<file path="src/rtl/sr_defs.vh">
// rtl/sr_defs.vh - shared state encodings and default timing for the SR write controller
`ifndef SR_DEFS_VH
`define SR_DEFS_VH

`define SR_ST_IDLE    3'd0
`define SR_ST_SETUP   3'd1
`define SR_ST_PULSE   3'd2
`define SR_ST_HOLD    3'd3
`define SR_ST_VERIFY  3'd4

`define SR_SETUP_CYC_DEF 1
`define SR_PULSE_CYC_DEF 2
`define SR_HOLD_CYC_DEF  1

`endif

</file>
<file path="src/rtl/sr_write_ctrl_pkg.sv">
// rtl/sr_write_ctrl_pkg.sv - state constants, timing defaults and helpers for sr_write_ctrl
package sr_write_ctrl_pkg;
`include "sr_defs.vh"

  localparam logic [2:0] ST_IDLE   = `SR_ST_IDLE;
  localparam logic [2:0] ST_SETUP  = `SR_ST_SETUP;
  localparam logic [2:0] ST_PULSE  = `SR_ST_PULSE;
  localparam logic [2:0] ST_HOLD   = `SR_ST_HOLD;
  localparam logic [2:0] ST_VERIFY = `SR_ST_VERIFY;

  localparam int SETUP_CYC_DEF = `SR_SETUP_CYC_DEF;
  localparam int PULSE_CYC_DEF = `SR_PULSE_CYC_DEF;
  localparam int HOLD_CYC_DEF  = `SR_HOLD_CYC_DEF;

  function automatic int max3(input int a, input int b, input int c);
    int m;
    m = (a > b) ? a : b;
    return (m > c) ? m : c;
  endfunction

endpackage

</file>
<file path="src/rtl/sr_write_ctrl_cyc_timer.sv">
// rtl/sr_write_ctrl_cyc_timer.sv - loadable down-counter with zero flag for phase timing
//
// Module sr_cyc_timer
//   clk      : clock
//   rst      : synchronous active-high reset (count -> 0)
//   load     : load load_val this cycle (takes priority over counting)
//   load_val : value loaded; a phase of N cycles loads N-1
//   zero     : count is zero (current phase ends this cycle)
module sr_cyc_timer
  import sr_write_ctrl_pkg::*;
#(
  parameter int W = 2
) (
  input  logic         clk,
  input  logic         rst,
  input  logic         load,
  input  logic [W-1:0] load_val,
  output logic         zero
);

  logic [W-1:0] count;

  always_ff @(posedge clk) begin
    if (rst) begin
      count <= '0;
    end else if (load) begin
      count <= load_val;
    end else if (count != '0) begin
      count <= count - 1'b1;
    end
  end

  assign zero = (count == '0);

endmodule

</file>
<file path="src/rtl/sr_write_ctrl.sv">
// rtl/sr_write_ctrl.sv - masked write controller for an enable-gated SR flip-flop bank
//
// Optional feature macro: SR_VERIFY_EN (adds a one-cycle q_in readback check).
//
// Ports
//   clk       : clock, rising edge
//   rst       : synchronous active-high reset; aborts any write in progress
//   req_valid : write request present
//   req_ready : high only in IDLE
//   req_data  : target bit values
//   req_mask  : 1 = write bit, 0 = leave bit unchanged
//   s_out     : set lines (data & mask) during SETUP/PULSE/HOLD, else 0
//   r_out     : reset lines (~data & mask) during SETUP/PULSE/HOLD, else 0
//   en_out    : latch enable, high for the PULSE phase only
//   q_in      : bank readback, sampled in VERIFY when SR_VERIFY_EN is defined
//   done      : one-cycle strobe on re-entry to IDLE
//   err       : one-cycle readback-mismatch strobe, coincident with done
module sr_write_ctrl
  import sr_write_ctrl_pkg::*;
#(
  parameter int WIDTH     = 8,
  parameter int SETUP_CYC = SETUP_CYC_DEF,
  parameter int PULSE_CYC = PULSE_CYC_DEF,
  parameter int HOLD_CYC  = HOLD_CYC_DEF
) (
  input  logic             clk,
  input  logic             rst,
  input  logic             req_valid,
  output logic             req_ready,
  input  logic [WIDTH-1:0] req_data,
  input  logic [WIDTH-1:0] req_mask,
  output logic [WIDTH-1:0] s_out,
  output logic [WIDTH-1:0] r_out,
  output logic             en_out,
  input  logic [WIDTH-1:0] q_in,
  output logic             done,
  output logic             err
);

  localparam int CW = $clog2(max3(SETUP_CYC, PULSE_CYC, HOLD_CYC)) + 1;
  localparam logic [CW-1:0] SETUP_LD = CW'(SETUP_CYC - 1);
  localparam logic [CW-1:0] PULSE_LD = CW'(PULSE_CYC - 1);
  localparam logic [CW-1:0] HOLD_LD  = CW'(HOLD_CYC - 1);

  logic [2:0]       state;
  logic [WIDTH-1:0] data_r;
  logic [WIDTH-1:0] mask_r;
  logic             tmr_load;
  logic [CW-1:0]    tmr_val;
  logic             tmr_zero;
  logic             accept;
  logic             drive;

  assign req_ready = (state == ST_IDLE);
  assign accept    = req_valid && req_ready;

  // s and r are derived from the same registered mask with complementary data,
  // so they can never both be high on a bit; gating by phase keeps the bank
  // inputs quiet whenever en_out could not be near a transition.
  assign drive  = (state == ST_SETUP) || (state == ST_PULSE) || (state == ST_HOLD);
  assign s_out  = drive ? (data_r & mask_r) : '0;
  assign r_out  = drive ? (~data_r & mask_r) : '0;
  assign en_out = (state == ST_PULSE);

  // The timer is reloaded on every entry into a timed phase.
  always_comb begin
    tmr_load = 1'b0;
    tmr_val  = SETUP_LD;
    case (state)
      ST_IDLE: begin
        tmr_load = accept && (req_mask != '0);
        tmr_val  = SETUP_LD;
      end
      ST_SETUP: begin
        tmr_load = tmr_zero;
        tmr_val  = PULSE_LD;
      end
      ST_PULSE: begin
        tmr_load = tmr_zero;
        tmr_val  = HOLD_LD;
      end
      default: begin
        tmr_load = 1'b0;
        tmr_val  = SETUP_LD;
      end
    endcase
  end

  sr_cyc_timer #(.W(CW)) u_timer (
    .clk      (clk),
    .rst      (rst),
    .load     (tmr_load),
    .load_val (tmr_val),
    .zero     (tmr_zero)
  );

  always_ff @(posedge clk) begin
    if (rst) begin
      state  <= ST_IDLE;
      data_r <= '0;
      mask_r <= '0;
      done   <= 1'b0;
      err    <= 1'b0;
    end else begin
      done <= 1'b0;
      err  <= 1'b0;
      case (state)
        ST_IDLE: begin
          if (accept) begin
            data_r <= req_data;
            mask_r <= req_mask;
            // An empty mask writes nothing, so skip straight to completion.
            if (req_mask == '0) begin
              done <= 1'b1;
            end else begin
              state <= ST_SETUP;
            end
          end
        end
        ST_SETUP: begin
          if (tmr_zero) state <= ST_PULSE;
        end
        ST_PULSE: begin
          if (tmr_zero) state <= ST_HOLD;
        end
        ST_HOLD: begin
          if (tmr_zero) begin
`ifdef SR_VERIFY_EN
            state <= ST_VERIFY;
`else
            state <= ST_IDLE;
            done  <= 1'b1;
`endif
          end
        end
`ifdef SR_VERIFY_EN
        ST_VERIFY: begin
          state <= ST_IDLE;
          done  <= 1'b1;
          err   <= |((q_in ^ data_r) & mask_r);
        end
`endif
        default: begin
          state <= ST_IDLE;
        end
      endcase
    end
  end

`ifndef SR_VERIFY_EN
  logic unused_q;
  assign unused_q = ^q_in;
`endif

endmodule

</file>
<file path="config.mk">
export PLATFORM = asap7
export DESIGN_NAME = sr_write_ctrl
export DESIGN_NICKNAME = d
export VERILOG_FILES = /design/src/rtl/sr_write_ctrl_pkg.sv /design/src/rtl/sr_write_ctrl_cyc_timer.sv /design/src/rtl/sr_write_ctrl.sv
export VERILOG_INCLUDE_DIRS = /design/src /design/src/rtl
export SDC_FILE = /design/constraint.sdc
export NUM_CORES = 1
export LEC_CHECK = 0
export ABC_CLOCK_PERIOD_IN_PS = 425
export CAP_MARGIN = 20
export CORE_MARGIN = 1.5
export CORE_UTILIZATION = 45
export CORNER = WC
export DETAILED_ROUTE_END_ITERATION = 8
export DONT_BUFFER_PORTS = 1
export PLACE_DENSITY = 0.66
export SYNTH_ARGS = -nofsm -noshare
export SYNTH_HDL_FRONTEND = slang
export SYNTH_SLANG_ARGS = --single-unit
</file>
<file path="constraint.sdc">
# times in ps, capacitances in fF
create_clock -name clk -period 425 [get_ports clk]
set_input_delay 42.5 -clock clk [delete_from_list [all_inputs] [get_ports clk]]
set_output_delay 42.5 -clock clk [all_outputs]
set_load 1 [all_outputs]
</file>
==> results.cfg, run 1 <==
[die]
dieArea_um2 = 80.3
die_w_um = 8.96
core_area_um2 = 33.7
initial_core_util = 0.474
num_rows = 21
die_height_um = 8.96
ioPinCount = 47

[sta]
hold_viol_final = 0
worstMarginPinSlew_ps = 169
period_share = 0.902
final_max_slew_viol_count = 0
worst_slack_ps = 41.6
min_period_ps = 383
skew_ps = 5.74
max_freq_mhz = 2610
max_slew_margin = 0.471
fin_setup_tns_ps = 0
setup-violations-final = 0
rsz0062_at_grt = no

[synthesis]
avgSynthCellArea_um2 = 0.119
yosysWarnings = 1
synth_seq_cells = 21
ys_top_cells_by_area = DFFHQNx1 (38%), OA211x2 (12%), BUFx2 (7.8%)
syn-instance-count = 134
ys_seq_area_frac = 0.383
syn-num-nets = 161
netlist_area_um2 = 16.0
yosys.area.top_type_share = 0.383
ys_types = 23
synth_top_cell_by_area = DFFHQNx1

[power]
p_leak_nw = 183
powerDensity_mw_per_mm2 = 10800
max-vdd-ir-drop_uv = 2230

[min_path]
min_path_type = in -> reg

[placement]
dpl_cell_area_um2 = 15.2
gp_congestion = 0.505
io_buffer_count = 0
placed_cells = 154
dp_hpwl_um = 232
place_ws_ps = 62.6

[cells_and_area]
diodes = 0
nNetsFinal = 163
instances_no_fill = 177
synthToLayoutAreaGrowth_pct = 6.29
final_common_cell = BUFx2
final_cell_mix = BUFx2 (24), DFFHQNx1 (21), INVx1 (19)
drive_above_1_share = 0.363
multi_input_area_um2 = 6.66
final-seq-area_um2 = 6.12
fillers = 183
design_area_um2 = 17.0

[detailed_routing]
avgRoutedWirePerCell_um = 1.84
routed_wl_um = 326
post-route-drc-count = 0
ant_nets = 0
dr.pass1.iters = 2
num_vias = 1116
drt_iter0_drc = 26
via_per_inst = 6.31

[grt]
grt_pass1_wl_um = 506
grt_pass1_vias = 1047
grt_overflow = 0
grt_use_total = 0.0503
grt_max_degree = 26

[clock_tree]
cts.clk_slew.worst_paths_ps = 56
clk_latency_ps = 70
cts_resized = 0
cts_root_buf = BUFx2
h-tree-depth = 1
cts_setup_buffers = 0
cts_tree = built
cts_buffers = 3
clockBufferDepth = 2
clock_sinks = 21

[run]
cap_violations = 0

[outcome]
status = finished clean

[setup_path]
end_kind = flip-flop
arrival_ps = 441
crit_fanout = 25
worstSetupPathType = reg -> reg
start_kind = flip-flop
cp.required_ps = 483
==> timing repair <==
action                                  CTS  global route
endpoints found under the setup margin    0             0
hold endpoints to repair                 18             0
hold buffers                             19             0
==> critical path, cell delays in order (launching register included) <==
cell      delay [ps]
DFFHQNx1         117
NAND2x2           28
INVx4             38
NAND2x2           64
OR3x1             67
AOI21x1           19
BUFx2             27
==> power breakdown <==
group	internal, mW	switching [mW]
Sequential	0.0679	0.00978
Combinational	0.0355	0.0418
Clock	0.0134	0.0140
Total	0.117	0.0656
==> cell usage after synthesis <==
library cell / n
AND2x2: 1
AND3x1: 10
AO21x1: 8
AOI21x1: 1
BUFx12f: 1
BUFx2: 17
BUFx3: 3
BUFx4f: 1
BUFx6f: 2
DFFHQNx1: 21
INVx1: 19
INVx2: 1
INVx4: 1
NAND2x1: 9
NAND2x2: 2
NOR2x1: 2
OA211x2: 17
OA21x2: 2
OAI21x1: 1
OAI22x1: 1
OR3x1: 10
OR4x1: 3
TIELOx1: 1
==> worst paths after layout <==
check / end / start / slack, ps / cells past startpoint
max: done$_SDFF_PP0_ / state[1]$_SDFFE_PP0P_ / 42 / 6
min: data_r[4]$_SDFFE_PP0P_ / req_data[4] / 13 / 2
max reg2reg: done$_SDFF_PP0_ / state[1]$_SDFFE_PP0P_ / 42 / 6
min reg2reg: u_timer.count[0]$_SDFFE_PP0P_ / u_timer.count[0]$_SDFFE_PP0P_ / 94 / 1
==> cell type report <==
cell class | count | share of cell area
tap | 42 | 0.0721
multi-input combinational | 67 | 0.392
inverter | 21 | 0.0575
clock buffer | 4 | 0.0249
timing repair buffer | 21 | 0.0901
sequential | 21 | 0.361
tie | 1 | 0.00258
==> metal layers <==
metal  global-route usage  vias up  routed length, um
M6                      0        0                  0
M4                 0.0266       25                 38
M1                      -      430                  -
M5                 0.0259        0                 25
M2                  0.106      571                117
M3                 0.0905       90                144
M7                      0        -                  0
==> state kept, by name, summed over array words and instances (netlist names) <==
signal and cells:
done 1, u_timer.count 2, state 2, data_r 8, mask_r 8
==> kinds of logic (layout without fill, tap and decap cells) <==
| group | count (synthesis) | count (layout) | share of synthesized area |
|---|---|---|---|
| simple gates | 37 | 37 | 0.213 |
| buf+inv | 45 | 46 | 0.197 |
| other cells | 1 | 1 | 0.00274 |
| compound gates | 30 | 30 | 0.204 |
| flops | 21 | 21 | 0.383 |
==> per-stage QoR <==
stage,hold slack [ps],total power [mW],utilization
3_5_place_dp,34.6,0.155,0.451
2_1_floorplan,33.8,0.170,-
3_3_place_gp,34.7,0.154,0.451
4_1_cts,9.26,0.184,0.504
5_1_grt,6.29,0.190,0.504
6_report,12.9,0.183,0.504
No activity file was read; power rests on OpenSTA's default activity.
==> inputs of run 2 (changes only) <==
--- a/config.mk
+++ b/config.mk
@@ -8,7 +8,6 @@
 export LEC_CHECK = 0
 export ABC_CLOCK_PERIOD_IN_PS = 425
 export CAP_MARGIN = 20
-export CORE_MARGIN = 1.5
 export CORE_UTILIZATION = 45
 export CORNER = WC
 export DETAILED_ROUTE_END_ITERATION = 8
==> constraint.sdc (replaced) <==
# times in ps, capacitances in fF
create_clock -name clk -period 425 [get_ports clk]
set_input_delay 63.75 -clock clk [delete_from_list [all_inputs] [get_ports clk]]
set_output_delay 63.75 -clock clk [all_outputs]
set_load 1 [all_outputs]
==> run 2 against run 1 <==
Compared with the run above:
- clock skew is 0.71 ps lower
- first-iteration DRC count is 50% lower
- register-to-register slack better by 4 ps
- non-clock buffer count is 17 lower
- clock power is 25% lower
- critical path depth is 2 lower
- routed wire length is 15% lower
- die area is 21% lower
==> results.cfg, run 2 (synthesis gave the netlist of run 1 again) <==
[detailed_routing]
ant_nets = 0
via_per_inst = 6.19
post-route-drc-count = 0
avgRoutedWirePerCell_um = 1.73
num_vias = 990
wl_m2_um = 101
routed_wl_um = 276
drt_iter0_drc = 13
dr_wl_m3_um = 109
dr.pass1.iters = 3
route.m4.wl_um = 32

[power]
p_sw_frac = 0.367
pwr-share-clk = 0.119
p_int_mw = 0.109
seqPwrFrac = 0.449
combPwrFrac = 0.432
powerDensity_mw_per_mm2 = 11100
power_switching_mw = 0.0633
p_leak_nw = 164
max-vdd-ir-drop_uv = 4610
total_power_mw = 0.173

[sta]
worst_slack_ps = 24.8
setup-violations-final = 0
max_freq_mhz = 2500
final_max_slew_viol_count = 0
min_period_ps = 400
skew_ps = 5.03
whs_ps = 11.3
fin_setup_tns_ps = 0
worstMarginPinSlew_ps = 162
max_slew_margin = 0.495
period_share = 0.942
hold_viol_final = 0
rsz0062_at_grt = no

[setup_path]
cp.required_ps = 361
start_kind = flip-flop
worstSetupPathType = reg -> out
r2r_cells = 6
r2r_slack_ps = 46
crit_fanout = 20
arrival_ps = 336
end_kind = primary output

[cells_and_area]
final_cell_mix = DFFHQNx1 (21), INVx1 (19), OA211x2 (17)
diodes = 0
drive_above_1_share = 0.271
fillers = 173
top_regs = data_r: 8 flops, mask_r: 8 flops
synthToLayoutAreaGrowth_pct = -2.28
multi_input_area_um2 = 6.66
nNetsFinal = 146
final_common_cell = DFFHQNx1
final-seq-area_um2 = 6.12

[grt]
grt_max_degree = 26
grt_pass1_wl_um = 418
grt_overflow = 0
grt_pass1_vias = 917
grt_use_total = 0.0541

[die]
dieArea_um2 = 63.3
num_rows = 21
initial_core_util = 0.479
core_area_um2 = 33.4
ioPinCount = 47
die_w_um = 7.96
die_height_um = 7.96

[min_path]
min_path_type = in -> reg
hold_depth = 1

[clock_tree]
h-tree-depth = 1
cts_buffers = 3
cts_setup_buffers = 0
clk_latency_ps = 67
hold_buffers = 2
cts.clk_slew.worst_paths_ps = 53
cts_tree = built
clockBufferDepth = 2
clock_sinks = 21
cts_root_buf = BUFx2
cts_resized = 0

[placement]
place_ws_ps = 62.2
gp_congestion = 0.513
io_buffer_count = 0
dp_hpwl_um = 210

[outcome]
status = finished clean

[run]
cap_violations = 0
-- run 2: cell count changes in the layout (fill, tap and decap cells not counted), sizes merged --
cell  change
BUF      -17
-- run 2: power groups by stage --
| stage | registers, mW | logic (mW) | clock network, mW |
|---|---|---|---|
| 2_1_floorplan | 0.0784 | 0.0914 | 0 |
| 3_3_place_gp | 0.0796 | 0.0737 | 0 |
| 3_5_place_dp | 0.0799 | 0.0747 | 0 |
| 4_1_cts | 0.0777 | 0.0752 | 0.0214 |
| 5_1_grt | 0.0785 | 0.0791 | 0.0221 |
| 6_report | 0.0776 | 0.0746 | 0.0206 |
-- run 2: path summary, 6_finish.rpt --
path | to | startpoint
max | s_out[4] | state[1]$_SDFFE_PP0P_
min | data_r[5]$_SDFFE_PP0P_ | req_data[5]
max reg2reg | done$_SDFF_PP0_ | state[1]$_SDFFE_PP0P_
min reg2reg | u_timer.count[0]$_SDFFE_PP0P_ | u_timer.count[0]$_SDFFE_PP0P_
-- run 2: per-layer routing --
layer	vias to the layer above	part of all wire	global-route usage
M5	0	0.12	0.0382
M7	-	0	0
M6	0	0	0
M3	84	0.39	0.0893
M4	24	0.12	0.0301
M2	486	0.37	0.114
M1	396	-	-
-- run 2: layout make-up --
type                            instances  share of cell area
Multi-Input combinational cell         67               0.427
Sequential cell                        21               0.392
Tap cell                               42              0.0784
Inverter                               21              0.0626
Clock buffer                            4              0.0187
Timing Repair Buffer                    4              0.0187
Tie cell                                1             0.00280
-- run 2: worst max-delay path, cell delays in order (launching register included) --
cell and delay (ps):
DFFHQNx1 116, NAND2x2 41, INVx4 37, OR3x1 52, INVx1 19
-- run 2: metrics by stage --
step           cells  area, um^2   util
6_report         160        15.6  0.468
4_1_cts          160        15.6  0.468
2_1_floorplan    134        16.0      -
3_5_place_dp     154        15.2  0.455
3_3_place_gp     154        15.2  0.455
5_1_grt          160        15.6  0.468
